[src/rtl/flappy_pkg.sv]
// Shared game constants and types for the bar generators, renderer and collision/score block.
package flappy_pkg;
  localparam int SCREEN_W  = 640;
  localparam int SCREEN_H  = 480;
  localparam int BIRD_X    = 160;
  localparam int BIRD_SIZE = 16;
  localparam int BAR_WIDTH = 40;
  localparam int GAP_HALF  = 60;
  localparam int GROUND_Y  = 479;
  localparam int SCORE_MAX = 999;

  typedef enum logic [1:0] {
    IDLE = 2'd0,
    PLAY = 2'd1,
    LOST = 2'd2
  } state_t;

  typedef struct packed {
    logic overlap;
    logic safe;
    logic passed;
  } bar_stat_t;

  function automatic logic [9:0] sat_add(input logic [9:0] a, input logic [1:0] inc,
                                         input logic [9:0] lim);
    logic [10:0] s;
    s = {1'b0, a} + {9'b0, inc};
    return (s > {1'b0, lim}) ? lim : s[9:0];
  endfunction
endpackage

[src/rtl/collision_score_if.sv]
// Game-state bus between the bird/bar sources and the collision/score block.
interface collision_score_if;
  import flappy_pkg::*;

  logic       game_start;
  logic       restart;
  logic [9:0] bird_y;
  logic [9:0] x_bar0, x_bar1;
  logic [8:0] y_gap0, y_gap1;
  logic       wraps0, wraps1;
  logic       lose;
  logic [9:0] score;
  logic [9:0] high_score;
  state_t     state;

  modport master (
    output game_start, restart, bird_y, x_bar0, x_bar1, y_gap0, y_gap1, wraps0, wraps1,
    input  lose, score, high_score, state
  );
  modport slave (
    input  game_start, restart, bird_y, x_bar0, x_bar1, y_gap0, y_gap1, wraps0, wraps1,
    output lose, score, high_score, state
  );
endinterface

[src/rtl/bar_hit_check.sv]
// Geometry of one bar against the bird: horizontal overlap, bird inside gap, bar already passed.
module bar_hit_check #(
  parameter int BIRD_X    = flappy_pkg::BIRD_X,
  parameter int BIRD_SIZE = flappy_pkg::BIRD_SIZE,
  parameter int BAR_WIDTH = flappy_pkg::BAR_WIDTH,
  parameter int GAP_HALF  = flappy_pkg::GAP_HALF
) (
  input  logic                  [9:0] bird_y,
  input  logic                  [9:0] x_bar,
  input  logic                  [8:0] y_gap,
  output flappy_pkg::bar_stat_t       stat
);
  import flappy_pkg::*;

  logic        [10:0] xl, xr;
  logic signed [11:0] by_top, by_bot, gap_lo, gap_hi;

  // Widened by one bit so bars near x=1023 never wrap; gap math signed so a low gap can't underflow.
  always_comb begin
    xl           = {1'b0, x_bar};
    xr           = xl + 11'(BAR_WIDTH - 1);
    by_top       = $signed({2'b00, bird_y});
    by_bot       = by_top + $signed(12'(BIRD_SIZE - 1));
    gap_lo       = $signed({3'b000, y_gap}) - $signed(12'(GAP_HALF));
    gap_hi       = $signed({3'b000, y_gap}) + $signed(12'(GAP_HALF));
    stat.overlap = (xl <= 11'(BIRD_X + BIRD_SIZE - 1)) && (xr >= 11'(BIRD_X));
    stat.safe    = (by_top >= gap_lo) && (by_bot <= gap_hi);
    stat.passed  = xr < 11'(BIRD_X);
  end
endmodule

[src/rtl/collision_score.sv]
// Game FSM: registers bird/bar collisions into LOST, counts passed bars, tracks the high score.
module collision_score #(
  parameter int BIRD_X    = flappy_pkg::BIRD_X,
  parameter int BIRD_SIZE = flappy_pkg::BIRD_SIZE,
  parameter int BAR_WIDTH = flappy_pkg::BAR_WIDTH,
  parameter int GAP_HALF  = flappy_pkg::GAP_HALF,
  parameter int GROUND_Y  = flappy_pkg::GROUND_Y,
  parameter int SCORE_MAX = flappy_pkg::SCORE_MAX
) (
  input logic              clk_25MHz,
  input logic              reset_n,
  collision_score_if.slave bus
);
  import flappy_pkg::*;

  localparam int NUM_BARS = 2;

  logic      [NUM_BARS-1:0][9:0] x_bar_v;
  logic      [NUM_BARS-1:0][8:0] y_gap_v;
  logic      [NUM_BARS-1:0]      wraps_v;
  bar_stat_t [NUM_BARS-1:0]      stat;

  assign x_bar_v = {bus.x_bar1, bus.x_bar0};
  assign y_gap_v = {bus.y_gap1, bus.y_gap0};
  assign wraps_v = {bus.wraps1, bus.wraps0};

  for (genvar i = 0; i < NUM_BARS; i++) begin : g_bar
    bar_hit_check #(
      .BIRD_X   (BIRD_X),
      .BIRD_SIZE(BIRD_SIZE),
      .BAR_WIDTH(BAR_WIDTH),
      .GAP_HALF (GAP_HALF)
    ) u_chk (
      .bird_y(bus.bird_y),
      .x_bar (x_bar_v[i]),
      .y_gap (y_gap_v[i]),
      .stat  (stat[i])
    );
  end

  state_t              state_q, state_d;
  logic                hit_q;
  logic [NUM_BARS-1:0] armed_q, armed_d, passed_q, scored;
  logic [9:0]          score_q, score_d, high_q, high_d;
  logic                collision, play_run, count_en, start_game;
  logic [1:0]          inc;

  always_ff @(posedge clk_25MHz or negedge reset_n) begin
    if (!reset_n) state_q <= IDLE;
    else          state_q <= state_d;
  end

  // A cleared game_start in PLAY freezes everything, including the move to LOST.
  always_comb begin
    state_d = state_q;
    case (state_q)
      IDLE:    if (bus.game_start)           state_d = PLAY;
      PLAY:    if (bus.game_start && hit_q)  state_d = LOST;
      LOST:    if (bus.restart)              state_d = IDLE;
      default:                               state_d = IDLE;
    endcase
  end

  always_comb begin
    collision = ({1'b0, bus.bird_y} + 11'(BIRD_SIZE - 1)) >= 11'(GROUND_Y);
    for (int i = 0; i < NUM_BARS; i++)
      collision = collision | (stat[i].overlap & ~stat[i].safe);
  end

  // A pending hit suppresses scoring in the cycle it ends the game.
  always_comb begin
    play_run   = (state_q == PLAY) && bus.game_start;
    count_en   = play_run && !hit_q;
    start_game = (state_q == IDLE) && (state_d == PLAY);
    inc        = '0;
    for (int i = 0; i < NUM_BARS; i++) begin
      scored[i]  = stat[i].passed & ~passed_q[i] & armed_q[i] & count_en;
      inc        = inc + {1'b0, scored[i]};
      armed_d[i] = armed_q[i];
      if (wraps_v[i] || start_game) armed_d[i] = 1'b1;
      else if (scored[i])           armed_d[i] = 1'b0;
    end
    score_d = score_q;
    if ((state_q == LOST) && (state_d == IDLE)) score_d = '0;
    else if (|scored)                           score_d = sat_add(score_q, inc, 10'(SCORE_MAX));
    high_d = high_q;
    if ((state_q == PLAY) && (state_d == LOST) && (score_q > high_q)) high_d = score_q;
  end

  always_ff @(posedge clk_25MHz or negedge reset_n) begin
    if (!reset_n) begin
      hit_q    <= 1'b0;
      armed_q  <= '1;
      passed_q <= '0;
      score_q  <= '0;
      high_q   <= '0;
    end else begin
      hit_q    <= play_run & collision;
      armed_q  <= armed_d;
      for (int i = 0; i < NUM_BARS; i++) passed_q[i] <= stat[i].passed;
      score_q  <= score_d;
      high_q   <= high_d;
    end
  end

  assign bus.lose       = (state_q == LOST);
  assign bus.score      = score_q;
  assign bus.high_score = high_q;
  assign bus.state      = state_q;
endmodule

[src/flat_wrapper.sv]
// flat-port wrapper written by rule: the top's interface ports become plain ports
module collision_score_flat import flappy_pkg::*;
#(
  parameter int BIRD_X    = flappy_pkg::BIRD_X,
  parameter int BIRD_SIZE = flappy_pkg::BIRD_SIZE,
  parameter int BAR_WIDTH = flappy_pkg::BAR_WIDTH,
  parameter int GAP_HALF  = flappy_pkg::GAP_HALF,
  parameter int GROUND_Y  = flappy_pkg::GROUND_Y,
  parameter int SCORE_MAX = flappy_pkg::SCORE_MAX
)
  (clk_25MHz, reset_n, bus_game_start, bus_restart, bus_bird_y, bus_x_bar0, bus_x_bar1, bus_y_gap0, bus_y_gap1, bus_wraps0, bus_wraps1, bus_lose, bus_score, bus_high_score, bus_state);
  collision_score_if bus_i ();
  input logic clk_25MHz;
  input logic reset_n;
  input wire logic [$bits(bus_i.game_start)-1:0] bus_game_start;
  input wire logic [$bits(bus_i.restart)-1:0] bus_restart;
  input wire logic [$bits(bus_i.bird_y)-1:0] bus_bird_y;
  input wire logic [$bits(bus_i.x_bar0)-1:0] bus_x_bar0;
  input wire logic [$bits(bus_i.x_bar1)-1:0] bus_x_bar1;
  input wire logic [$bits(bus_i.y_gap0)-1:0] bus_y_gap0;
  input wire logic [$bits(bus_i.y_gap1)-1:0] bus_y_gap1;
  input wire logic [$bits(bus_i.wraps0)-1:0] bus_wraps0;
  input wire logic [$bits(bus_i.wraps1)-1:0] bus_wraps1;
  output wire logic [$bits(bus_i.lose)-1:0] bus_lose;
  output wire logic [$bits(bus_i.score)-1:0] bus_score;
  output wire logic [$bits(bus_i.high_score)-1:0] bus_high_score;
  output wire logic [$bits(bus_i.state)-1:0] bus_state;
  assign bus_i.game_start = bus_game_start;
  assign bus_i.restart = bus_restart;
  assign bus_i.bird_y = bus_bird_y;
  assign bus_i.x_bar0 = bus_x_bar0;
  assign bus_i.x_bar1 = bus_x_bar1;
  assign bus_i.y_gap0 = bus_y_gap0;
  assign bus_i.y_gap1 = bus_y_gap1;
  assign bus_i.wraps0 = bus_wraps0;
  assign bus_i.wraps1 = bus_wraps1;
  assign bus_lose = bus_i.lose;
  assign bus_score = bus_i.score;
  assign bus_high_score = bus_i.high_score;
  assign bus_state = bus_i.state;
  collision_score #(.BIRD_X(BIRD_X), .BIRD_SIZE(BIRD_SIZE), .BAR_WIDTH(BAR_WIDTH), .GAP_HALF(GAP_HALF), .GROUND_Y(GROUND_Y), .SCORE_MAX(SCORE_MAX)) u_core (.clk_25MHz(clk_25MHz), .reset_n(reset_n), .bus(bus_i));
endmodule
[config.mk]
export PLATFORM = asap7
export DESIGN_NAME = collision_score_flat
export DESIGN_NICKNAME = d
export VERILOG_FILES = /design/src/rtl/flappy_pkg.sv /design/src/rtl/collision_score_if.sv /design/src/rtl/bar_hit_check.sv /design/src/rtl/collision_score.sv /design/src/flat_wrapper.sv
export SDC_FILE = /design/constraint.sdc
export NUM_CORES = 1
export LEC_CHECK = 0
export BUFFER_PORTS_ARGS = -buffer_cell BUFx2_ASAP7_75t_R
export CAP_MARGIN = 20
export CORE_AREA = 0.8 0.8 9.8 10
export CORNER = WC
export CTS_CLUSTER_DIAMETER = 40
export DETAILED_ROUTE_END_ITERATION = 8
export DIE_AREA = 0 0 10.6 10.8
export GPL_TIMING_DRIVEN = 0
export PLACE_DENSITY = 0.86
export SLEW_MARGIN = 20
export SYNTH_ARGS = -nofsm -noshare
export SYNTH_HDL_FRONTEND = slang
export SYNTH_SLANG_ARGS = --single-unit
export TNS_END_PERCENT = 1
[constraint.sdc]
# times in ps, capacitances in fF
create_clock -name clk_25MHz -period 1450 [get_ports clk_25MHz]
set_input_delay 72.5 -clock clk_25MHz [delete_from_list [all_inputs] [get_ports clk_25MHz]]
set_output_delay 72.5 -clock clk_25MHz [all_outputs]
set_load 2 [all_outputs]
==> results of run 1 <==
stage by stage:
stage	area, um2	hold WS, ps
finish	56.6	13.5
global route	56.6	14.9
CTS	56.6	16.9
detailed placement	56.3	110
global placement	56.3	109
floorplan	49.3	29.7
area by class of cell:
class | instances | share of cell area (%)
buffer | 22 | 3.27
timing repair buffer | 69 | 8.89
multi-input combinational | 295 | 58.6
inverter | 65 | 5.05
tap | 68 | 3.51
tie | 27 | 2.09
sequential | 27 | 18.1
clock buffer | 4 | 0.516
logic make-up after synthesis:
| kind of cell | share of synthesized area [%] |
|---|---|
| XOR/XNOR | 10.8 |
| AO/OA/AOI/OAI | 29.4 |
| buffers and inverters | 9.79 |
| adder cells (fa/ha/maj) | 2.48 |
| other | 0.0909 |
| flip-flops | 21.3 |
| AND/OR/NAND/NOR | 26.2 |
cell usage after synthesis (6+ instances only):
library cell             instances  area share (%)
AO22x1_ASAP7_75t_R               9             2.5
MAJx2_ASAP7_75t_R                6             1.6
AOI21x1_ASAP7_75t_R              6             1.5
OA211x2_ASAP7_75t_R              8             1.9
OA21x2_ASAP7_75t_R              21             4.5
NAND2x1_ASAP7_75t_R             32             5.8
XNOR2x2_ASAP7_75t_R             24             8.0
AO221x1_ASAP7_75t_R             10             3.0
AND2x2_ASAP7_75t_R              27             4.9
OR3x1_ASAP7_75t_R               18             3.3
NOR2x1_ASAP7_75t_R               9             1.6
OR4x1_ASAP7_75t_R               14             3.0
AND3x1_ASAP7_75t_R              15             2.7
OR2x2_ASAP7_75t_R                8             1.5
OA22x2_ASAP7_75t_R               6             1.8
INVx1_ASAP7_75t_R               64             5.8
DFFASRHQNx1_ASAP7_75t_R         27              21
BUFx2_ASAP7_75t_R               17             2.6
AO21x1_ASAP7_75t_R              33             6.0
state kept, by name (all words and copies together) (netlist names):
signal                 cells
u_core.hit_q               1
u_core.bus.state           2
u_core.bus.high_score     10
u_core.passed_q            2
u_core.bus.score          10
u_core.armed_q             2
power by group through the flow:
stage	combinational, W	clock (W)	sequential (W)
after floorplan	0.0000452	0	0.0000293
after global placement	0.0000570	0	0.0000301
after detailed placement	0.0000576	0	0.0000303
after CTS	0.0000579	0.00000730	0.0000298
after global routing	0.0000607	0.00000771	0.0000303
final	0.0000579	0.00000725	0.0000297
how the worst min path moves through the flow:
stage	from	to	slack, ps	depth (start not counted)
after floorplan	reset_n	u_core.armed_q[0]	30	0
after global placement	u_core.bus.state[1]	u_core.bus.state[1]	109	2
after detailed placement	u_core.bus.state[1]	u_core.bus.state[1]	110	2
after CTS	reset_n	u_core.bus.high_score[9]	17	1
after global routing	reset_n	u_core.bus.high_score[9]	15	1
final	reset_n	u_core.bus.high_score[9]	13	1
metal layers:
metal  global-route usage [%]  wire length [um]
M3                       24.1               498
M2                       20.9               326
M7                          0                 0
M5                       2.86                42
M6                          0                 0
M4                      0.928                68
==> results summary, run 1 <==
The run finished with clean final reports. The buffer depth of the longest clock path came out at 2. The total count of hold-check failures in the final report is 0.

Summed over all layers, the global routing overflow is 0. The library cells used most frequently in the layout, excluding fill and tap cells, are BUFx2_ASAP7_75t_R (90), INVx1_ASAP7_75t_R (64), AO21x1_ASAP7_75t_R (33). The path class of the lowest-slack min-delay path is in -> async. Clock-pin slew was measured on the worst setup and hold paths at between 60 and 70 ps. The die is 10.8 um tall. After technology mapping, the gate count stands at 410. In this run the critical register-to-register path is captured at u_core.bus.score[2]. The switching power of the nets came out at 0.0000379 W. The worst slew margin relative to its limit came out at 41.6%. The remaining routing DRC violations is 0.

The worst-case reg-to-reg path depth is 15. The worst register-to-register path has a setup slack of 629 ps. The area added between synthesis and finish is 17.5%.

The number of cells in the finished layout apart from fillers came out at 577. The count of buffering cells on the critical path with inverters included is 4. The DRC marker count from the first detailed-route iteration came out at 62.

The number of detailed-routing iterations run before antenna repair came out at 3. The multi-input combinational cell area came out at 33.1 um2. Setup violations remaining at the end of the flow were counted as 0.

The number of global-route vias before repair came out at 3918. The number of rows in the core area is 34. The endpoint required time on the critical path is 1503 ps.

The internal power is roughly 0.000056 W. The nature of the critical path startpoint is a flop. At the worst endpoint, the arrival time is 874 ps. The filler cell count in the final layout came out at 456. The prevailing post-synth register cell is DFFASRHQNx1_ASAP7_75t_R. CTS built an H-tree with a depth of 1. The number of max-cap violations came out at 0.

The final HPWL from detailed placement came out at 773 um. The startpoint of the most critical setup path is u_core.bus.state[0]. The power per standard cell area came out at 1680 mW/mm2. For the final database, setup skew stands at 8.05 ps. The number of vias per cell is 6.94. The final core utilization came out at around 69%. Power comes to around 0.000095 W. Global routing used 10.2% of the available tracks across all layers. The die covers 114 um2. The number of instances resized during post-cts repair came out at 0. The maximum fanout along the worst path is 7. The minimum setup slack after placement came out at 646 ps.

Of the synthesized area, sequential elements account for between 20% and 30%. The average footprint of a synthesized cell is 0.117 um2. The share of total power dissipated in the clock network is 7.7%.

The average wire per standard cell came out at 1.62 um. The number of placed instances, taps included is approximately 570. The layout net count came out at 566.

The time the final worst path needs with I/O delays and setup came out at ~820 ps. Of all flip-flops after synthesis, the portion carrying an async set or reset was 100%. The endpoint class of the critical path is a flop. The slew at the pin closest to its max-slew limit is 187 ps.

For this run, the slowest stage of the critical path takes between 100 and 150 ps. The number of I/O port buffers came out at 69. The total of flip-flops plus latches after synthesis is 27.

In this run the critical register-to-register path is launched from u_core.bus.state[0]. The starting density of the core came out at 58.5%. The clock root buffer is BUFx2_ASAP7_75t_R. The worst path meets setup with 629 ps of slack. The diode insertion count for antenna repair is 0.

After floorplanning, the core was sized to cover 82.3 um2. The synthesized cell area came out at approximately 48 um2. The critical path ends at u_core.bus.score[2]. 77 I/O pins were placed. The number of hold-repair buffers added at the cts stage is 0.

The worst voltage drop across the vdd grid is 797 uV. The TritonCTS sink count came out at 27. The routability congestion estimate from global placement came out at 0.576. The largest net degree at the start of global routing is 28. The routed design has 935 um of wire.

The number of CTS-inserted buffers came out at 3. The slowest stage cell on the critical path is DFFASRHQNx1_ASAP7_75t_R. The library cell used most frequently in the layout, excluding fill and tap cells, is BUFx2_ASAP7_75t_R. Registers take around 10 um2. TritonCTS built the clock tree. The final max-slew violation count came out at 0. After layout, the worst path uses 56.6% of the clock period. Of the total power, the share spent switching nets is 40.0%. The analysis attributes to cell leakage a power of 560 nW.

The number of synthesis warnings came out at 1. The first global-routing pass estimated 1580 um of wire. The most numerous cell type found on the critical path is INVx1_ASAP7_75t_R. The count of nets left with antenna violations after detail routing came out at 0.

The portion of total power attributed to combinational logic came out at 61.0%. The count of different cell masters after synthesis came out at 42. Setup total negative slack on the finished layout was measured at 0 ps.

The sequential power share came out at 31.3%. The buffers inserted during post-CTS setup optimization is 0. Setup repair after global routing left no endpoint under its margin. The critical path crosses 15 cells after its start point. On the critical path the largest part of the delay comes from simple AND/OR/NAND/NOR gates.

The latest clock arrival within the worst-skew pair is 76 ps. The share of layout cells above drive strength 1 is approximately two fifths. Derived from the worst setup path, the maximum achievable clock frequency is 1.22 GHz. The via total after detailed routing is about 4000. The signal on the critical path passes through BUFx2, INVx1, AND2x2, NAND2x1, OR4x1, INVx1, FAx1, OR3x1, OR2x2, OR4x1, OA21x2, OR3x1, AND2x2, AO221x1, INVx1.

The critical path in this run is classified as reg -> reg. The die span in x is 10.6 um.
(Power assumes the default switching activity.)
==> run 2: changes to the inputs <==
--- a/config.mk
+++ b/config.mk
@@ -7,13 +7,13 @@
 export LEC_CHECK = 0
 export BUFFER_PORTS_ARGS = -buffer_cell BUFx2_ASAP7_75t_R
 export CAP_MARGIN = 20
-export CORE_AREA = 0.8 0.8 9.8 10
+export CORE_AREA = 0.8 0.8 10.1 10.3
 export CORNER = WC
 export CTS_CLUSTER_DIAMETER = 40
 export DETAILED_ROUTE_END_ITERATION = 8
-export DIE_AREA = 0 0 10.6 10.8
+export DIE_AREA = 0 0 10.9 11.1
 export GPL_TIMING_DRIVEN = 0
-export PLACE_DENSITY = 0.86
+export PLACE_DENSITY = 0.81
 export SLEW_MARGIN = 20
 export SYNTH_ARGS = -nofsm -noshare
 export SYNTH_HDL_FRONTEND = slang
==> constraint.sdc (replaced) <==
# times in ps, capacitances in fF
create_clock -name clk_25MHz -period 795 [get_ports clk_25MHz]
set_input_delay 39.75 -clock clk_25MHz [delete_from_list [all_inputs] [get_ports clk_25MHz]]
set_output_delay 39.75 -clock clk_25MHz [all_outputs]
set_load 2 [all_outputs]
==> run 2 against run 1 <==
Against the previous run:
- non-clock buffer count is 14 higher
- sequential cell count stayed put
- combinational power is 83% higher
- cell count is 2.8% higher
- first-iteration DRC count is 40% higher
- setup slack worse by 600 ps
- global-route usage is 0.57 points lower
- clock-buffer cell count is 1 lower
- highest routed layer unchanged
==> results summary, run 2 (synthesis gave the netlist of run 1 again) <==
The H-tree depth reported by CTS came out at 1 (unchanged). The die span in x came out at 10.9 um (was 10.6 um). The commonest non-fill, non-tap cell in the layout was BUFx2_ASAP7_75t_R (unchanged). The final max-slew violation count is 0 (unchanged). Result of the run: finished, final reports clean (unchanged). The routed length on M4 was 78 um (was 68 um).

The die span in y is 11.1 um (was 10.8 um). The area added between synthesis and finish is 19.9% (was 17.5%). The largest net degree at the start of global routing was 28 (unchanged). The standby leakage power was 579 nW (was 560 nW). The number of global-route vias before repair is 3797 (was 3918). The global-route wire length before repair was 1590 um (was 1580 um). The worst voltage drop across the vdd grid came to 2220 uV (was 797 uV). The clock transition at the register clock pins on the worst setup and hold paths after CTS came out at 76 ps (was 69 ps). The time the final worst path needs with I/O delays and setup came out at 770 ps (was 821 ps).

The layout net count is 580 (was 566). The M3 usage is 21.4% (was 24.1%). The worst reg-to-reg setup slack was 25 ps (was 629 ps). The via total after detailed routing came out at 4082 (was 4004). The buffer depth of the longest clock path came out at 2 (unchanged). The number of CTS-inserted buffers was 3 (unchanged). The setup total negative slack was 0 ps (unchanged). The overall routed net length is 961 um (was 935 um). The clock root buffer is BUFx2_ASAP7_75t_R (unchanged). The endpoint required time on the critical path was 849 ps (was 1503 ps). The number of max-cap violations came out at 0 (unchanged). The maximum fanout along the worst path is 7 (unchanged).

The final core utilization is 65.7% (was 68.7%). The total core area came to 87.8 um2 (was 82.3 um2). The number of cells in the finished layout apart from fillers is 593 (was 577).

The final HPWL from detailed placement is 785 um (was 773 um). The clock tree from TritonCTS is done (unchanged). The worst slew margin relative to its limit is 43.3% (was 41.6%).

The M4 routing resource usage after global routing is 1.84% (was 0.928%). The routability congestion estimate from global placement came out at 0.571 (was 0.576). The worst-case reg-to-reg path depth came to 15 (unchanged). The average wire per standard cell is 1.62 um (about the same). The total of endpoints with negative setup slack in the final report came out at 0 (unchanged). The maximum frequency from static timing analysis came out at 1.30 GHz (was 1.22 GHz). The slew at the pin closest to its max-slew limit came to 181 ps (was 187 ps).

The M2 wire length is 358 um (was 326 um). The number of placed instances, taps included is 575 (was 573). The overall track demand over capacity in global routing came out at 9.58% (was 10.2%).

The number of vias per cell is 6.88 (was 6.94). The final hold slack came to 0.0904 ps (was 13.5 ps). The total count of hold-check failures in the final report came out at 0 (unchanged).

The global routing usage on M2 came out at 20.9% (about the same). The floorplan die area is 121 um2 (was 114 um2). The length of routed M3 wiring came out at 492 um (was 498 um). The diode insertion count for antenna repair came out at 0 (unchanged). The number of I/O port buffers is 69 (unchanged). The share of layout cells above drive strength 1 came out at 43.0% (was 40.9%). The type of the worst setup path is reg -> reg (unchanged). The latest clock arrival within the worst-skew pair came out at 80 ps (was 76 ps). Highest-count cells in the layout ignoring fill and taps: BUFx2_ASAP7_75t_R (103), INVx1_ASAP7_75t_R (62), AO21x1_ASAP7_75t_R (33) (was BUFx2_ASAP7_75t_R (90), INVx1_ASAP7_75t_R (64), AO21x1_ASAP7_75t_R (33)). The worst clock skew is 10.3 ps (was 8.05 ps). The number of rows in the core area is 35 (was 34). The path class of the lowest-slack min-delay path is in -> async (unchanged). The I/O pin count came out at 77 (unchanged). The remaining routing DRC violations was 0 (unchanged). The TritonCTS sink count is 27 (unchanged). The final period utilization is 96.8% (was 56.6%). The starting density of the core is 54.8% (was 58.5%).

The most used routing layer in global routing is M3 (unchanged). The nature of the critical path startpoint was a flop (unchanged). The reg-to-reg startpoint is u_core.bus.state[0] (unchanged). The power per standard cell area came out at 3020 mW/mm2 (was 1680 mW/mm2).

The number of detailed-routing iterations run before antenna repair came out at 4 (was 3). The total congestion overflow after global routing is 0 (unchanged). The arrival time reported for the critical path endpoint is 824 ps (was 874 ps). The endpoint class of the critical path is a flop (unchanged).

The DRC marker count from the first detailed-route iteration came out at 87 (was 62). Setup repair after global routing missed its margin: false (unchanged). The capture point of the worst reg-to-reg path is u_core.bus.score[1] (was u_core.bus.score[2]). The count of nets left with antenna violations after detail routing came out at 0 (unchanged). The filler cell count in the final layout came to 482 (was 456).
## run 2: changes by cell type in the layout (fill, tap and decap cells not counted)
cell and delta:
BUFx2_ASAP7_75t_R +13, INVx1_ASAP7_75t_R -2, INVx2_ASAP7_75t_R +2, INVx4_ASAP7_75t_R +1
OR3x1_ASAP7_75t_R -1, OR3x2_ASAP7_75t_R +1
## run 2: layout make-up
cell class,instances,area [um2],area share [%]
Timing Repair Buffer,83,6.05,10.5
Sequential cell,27,10.2,17.7
Tie cell,27,1.18,2.05
Tap cell,70,2.04,3.54
Multi-Input combinational cell,295,33.1,57.4
Clock inverter,1,0.0875,0.152
Clock buffer,3,0.219,0.379
Inverter,65,2.89,5.00
Buffer,22,1.85,3.21
## run 2: per-layer routing
metal  vias up  share of wire, %
M4          44               8.1
M7           -                 0
M5           0               3.1
M6           0                 0
M2        2199                37
M3         222                51
M1        1617                 -
## run 2: critical path, cell delays in order, from the launching register on
cell                     delay, ps
DFFASRHQNx1_ASAP7_75t_R        103
BUFx2_ASAP7_75t_R               48
INVx2_ASAP7_75t_R               21
AND2x2_ASAP7_75t_R              35
NAND2x1_ASAP7_75t_R             16
OR4x1_ASAP7_75t_R               73
INVx2_ASAP7_75t_R               22
FAx1_ASAP7_75t_R                39
OR3x1_ASAP7_75t_R               61
OR2x2_ASAP7_75t_R               50
OR4x1_ASAP7_75t_R               59
OA21x2_ASAP7_75t_R              40
OR3x2_ASAP7_75t_R               65
AND2x2_ASAP7_75t_R              44
AO221x1_ASAP7_75t_R             49
INVx1_ASAP7_75t_R               16
## run 2: worst max path at each step
stage,cells past startpoint,from,to
3_3_place_gp,15,u_core.bus.state[0],u_core.bus.score[1]
5_1_grt,15,u_core.bus.state[0],u_core.bus.score[1]
3_5_place_dp,15,u_core.bus.state[0],u_core.bus.score[1]
4_1_cts,15,u_core.bus.state[0],u_core.bus.score[1]
2_1_floorplan,15,u_core.bus.state[0],u_core.bus.score[2]
6_report,15,u_core.bus.state[0],u_core.bus.score[1]
## run 2: timing repair
item                                    in CTS  in global routing
endpoints found under the setup margin       4                  4
hold buffers                                10                  1
pin swaps                                    2                  2
resized for setup                            0                  3
setup buffers                                1                  2
endpoints found under the hold margin       30                  1
## run 2: power by group
group / switching, W / internal (W) / total, W
sequential: 0.0000107 / 0.0000435 / 0.0000542
combinational: 0.0000499 / 0.0000560 / 0.000106
clock: 0.00000996 / 0.00000365 / 0.0000136
total: 0.0000705 / 0.000103 / 0.000174
## run 2: stage by stage
stage | setup WS, ps | power [W] | instance area (um2)
2_1_floorplan | 26.0 | 0.000136 | 49.3
3_3_place_gp | -8.75 | 0.000159 | 56.3
3_5_place_dp | -18.0 | 0.000160 | 56.3
4_1_cts | 0.00605 | 0.000174 | 57.4
5_1_grt | 6.01 | 0.000182 | 57.7
6_report | 25.3 | 0.000174 | 57.7
==> run 3: changes to the inputs <==
--- a/config.mk
+++ b/config.mk
@@ -5,7 +5,7 @@
 export SDC_FILE = /design/constraint.sdc
 export NUM_CORES = 1
 export LEC_CHECK = 0
-export BUFFER_PORTS_ARGS = -buffer_cell BUFx2_ASAP7_75t_R
+export BUFFER_PORTS_ARGS = -buffer_cell BUFx4_ASAP7_75t_R
 export CAP_MARGIN = 20
 export CORE_AREA = 0.8 0.8 10.1 10.3
 export CORNER = WC
==> run 3 against run 2 <==
Against the previous run:
- first-iteration DRC count grew 45%
- register-to-register slack about the same
- global-route usage rose by 0.17 points
- via count down 1.2%
- sequential share of layout area fell by 0.58 points
- clock-buffer cell count unchanged
- clock skew down 1.5 ps
- non-clock buffer count fell by 1
- clock power is essentially flat
- largest power group unchanged
==> results summary, run 3 (synthesis gave the netlist of run 1 again) <==
The commonest non-fill, non-tap cell in the layout is BUFx4_ASAP7_75t_R (was BUFx2_ASAP7_75t_R). The global-route wire length before repair is 1620 um (was 1590 um). The number of vias per cell was 6.81 (was 6.88). The total power came out at 0.000183 W (was 0.000174 W). The via total after detailed routing is 4031 (was 4082).

The final period utilization is 96.9% (was 96.8%). Result of the run: finished, final reports clean (unchanged). The sequential standard cell area was 10.2 um2 (unchanged). The number of I/O port buffers came out at 69 (unchanged). The I/O pin count came out at 77 (unchanged).

The DRC marker count from the first detailed-route iteration came to 126 (was 87). The worst clock skew came to 8.80 ps (was 10.3 ps). The part of the power in the clock network is 7.5% (was 7.8%). The number of max-cap violations is 0 (unchanged). The diode insertion count for antenna repair came out at 0 (unchanged). The average wire per standard cell came out at 1.65 um (was 1.62 um). The power per standard cell area came out at 3070 mW/mm2 (was 3020 mW/mm2). The routability congestion estimate from global placement came to 0.560 (was 0.571). The placement-stage cell area is 58.3 um2 (was 56.3 um2). The total of endpoints with negative setup slack in the final report was 0 (unchanged). The portion of total power attributed to combinational logic came out at 62.9% (was 61.0%). The overall track demand over capacity in global routing is 9.76% (was 9.58%). The latest clock arrival within the worst-skew pair was 80 ps (about the same). The worst reg-to-reg setup slack came out at 25 ps (about the same). Setup repair after global routing missed its margin: false (unchanged). The largest net degree at the start of global routing was 28 (unchanged). The internal power is 0.000112 W (was 0.000103 W). The number of rows in the core area was 35 (unchanged). The overall routed net length came out at 975 um (was 961 um). The multi-input combinational cell area came out at 33.1 um2 (unchanged).

The total core area came out at 87.8 um2 (unchanged). The destination of the critical timing path is u_core.bus.score[2] (was u_core.bus.score[1]). The remaining routing DRC violations came out at 0 (unchanged). The buffer depth of the longest clock path came to 2 (unchanged). The nature of the critical path startpoint is a flop (unchanged). The number of CTS-inserted buffers is 3 (unchanged). The worst-case reg-to-reg path depth is 15 (unchanged).

The cell area after layout is 59.6 um2 (was 57.7 um2). The final max-slew violation count is 0 (unchanged). The startpoint of the most critical setup path was u_core.bus.state[0] (unchanged). The reg-to-reg startpoint is u_core.bus.state[0] (unchanged). The endpoint required time on the critical path came out at 850 ps (was 849 ps).

The final worst slack came to 24.9 ps (was 25.3 ps). The starting density of the core is 54.8% (unchanged). The global routing usage on M2 was 21.5% (was 20.9%). The arrival time reported for the critical path endpoint is 825 ps (was 824 ps). The maximum fanout along the worst path is 7 (unchanged). The standby leakage power is 635 nW (was 579 nW).

The TritonCTS sink count came out at 27 (unchanged). The total congestion overflow after global routing is 0 (unchanged). The total count of hold-check failures in the final report came out at 0 (unchanged). The minimum setup slack after placement is -15.9 ps (was -18.0 ps). The final HPWL from detailed placement is 797 um (was 785 um). The die span in y is 11.1 um (unchanged). The endpoint class of the critical path is a flop (unchanged). The slew at the pin closest to its max-slew limit was 192 ps (was 181 ps).

The clock tree from TritonCTS is done (unchanged). The number of global-route vias before repair is 3907 (was 3797). The type of the worst setup path was reg -> reg (unchanged).

The H-tree depth reported by CTS came out at 1 (unchanged). The clock transition at the register clock pins on the worst setup and hold paths after CTS came to 75 ps (was 76 ps). The worst voltage drop across the vdd grid came out at 2130 uV (was 2220 uV). The capture point of the worst reg-to-reg path was u_core.bus.score[2] (was u_core.bus.score[1]).

The M3 usage is 21.1% (was 21.4%). The layout net count is 579 (was 580). The share of layout cells above drive strength 1 is 42.7% (was 43.0%).

The most used routing layer in global routing is M2 (was M3). The number of cells in the finished layout apart from fillers is 592 (was 593). The maximum frequency from static timing analysis was 1.30 GHz (about the same).

The floorplan die area was 121 um2 (unchanged). The number of detailed-routing iterations run before antenna repair is 4 (unchanged). The filler cell count in the final layout came out at 505 (was 482). The count of nets left with antenna violations after detail routing is 0 (unchanged). Highest-count cells in the layout ignoring fill and taps: BUFx4_ASAP7_75t_R (69), INVx1_ASAP7_75t_R (63), AO21x1_ASAP7_75t_R (33) (was BUFx2_ASAP7_75t_R (103), INVx1_ASAP7_75t_R (62), AO21x1_ASAP7_75t_R (33)). The M4 routing resource usage after global routing is 1.91% (was 1.84%).

The area added between synthesis and finish is 23.9% (was 19.9%). The number of placed instances, taps included was 575 (unchanged). In this run the most critical hold path is launched from bus_restart. The clock root buffer was BUFx2_ASAP7_75t_R (unchanged). The die span in x is 10.9 um (unchanged). The fraction of power spent switching nets was 38.7% (was 40.5%).

The sequential power share came out at 29.6% (was 31.1%). The path class of the lowest-slack min-delay path was in -> reg (was in -> async). The time the final worst path needs with I/O delays and setup is 770 ps (about the same). The worst slew margin relative to its limit came out at 40.0% (was 43.3%).

The switching power of the nets is 0.0000707 W (was 0.0000705 W).
-- run 3: area by class of cell --
class                           count  area share (%)
Clock inverter                      1           0.147
Timing Repair Buffer               82            13.4
Clock buffer                        3           0.367
Tie cell                           27            1.98
Tap cell                           70            3.42
Buffer                             22            3.13
Multi-Input combinational cell    295            55.6
Sequential cell                    27            17.2
Inverter                           65            4.82
-- run 3: worst min-delay path by stage --
stage / depth (start not counted) / endpoint
after detailed placement: 1 / u_core.bus.high_score[7]
after global routing: 4 / u_core.bus.state[1]
final: 4 / u_core.bus.state[1]
after global placement: 1 / u_core.bus.high_score[7]
after floorplan: 0 / u_core.armed_q[0]
after CTS: 4 / u_core.bus.state[1]
-- run 3: what timing repair did --
item / in CTS / in global routing
gates cloned: 0 / 0
endpoints found under the hold margin: 32 / 0
setup endpoints to repair: 4 / 3
pin swaps: 2 / 2
gates resized for setup: 0 / 3
hold buffers: 11 / 0
setup buffers: 2 / 0
-- run 3: layer usage --
| layer | vias up | wire length (um) |
|---|---|---|
| M1 | 1618 | - |
| M2 | 2130 | 366 |
| M3 | 238 | 489 |
| M4 | 45 | 81 |
| M5 | 0 | 37 |
| M6 | 0 | 0 |
| M7 | - | 0 |
-- run 3: power groups by stage --
stage          Sequential (W)  Clock [W]  Combinational (W)
6_report            0.0000541  0.0000137           0.000115
5_1_grt             0.0000549  0.0000147           0.000120
4_1_cts             0.0000541  0.0000138           0.000115
3_5_place_dp        0.0000550          0           0.000114
3_3_place_gp        0.0000547          0           0.000112
2_1_floorplan       0.0000533          0          0.0000822
-- run 3: critical path, cell delays in order, from the launching register on --
cell and delay, ps:
DFFASRHQNx1_ASAP7_75t_R 102, BUFx3_ASAP7_75t_R 42, INVx2_ASAP7_75t_R 19, AND2x2_ASAP7_75t_R 34
NAND2x1_ASAP7_75t_R 16, OR4x1_ASAP7_75t_R 70, INVx1_ASAP7_75t_R 29, FAx1_ASAP7_75t_R 44
OR3x1_ASAP7_75t_R 62, OR2x2_ASAP7_75t_R 50, OR4x1_ASAP7_75t_R 59, OA21x2_ASAP7_75t_R 40
OR3x2_ASAP7_75t_R 64, AND2x2_ASAP7_75t_R 44, AO221x1_ASAP7_75t_R 51, INVx1_ASAP7_75t_R 17
-- run 3: metrics by stage --
stage	hold slack [ps]	TNS [ps]	util (%)
after CTS	9.61	0	67.9
after global placement	66.1	-19.9	66.5
after global routing	6.85	0	67.9
after floorplan	-3.09	0	-
final	9.48	0	67.9
after detailed placement	66.9	-30.8	66.5
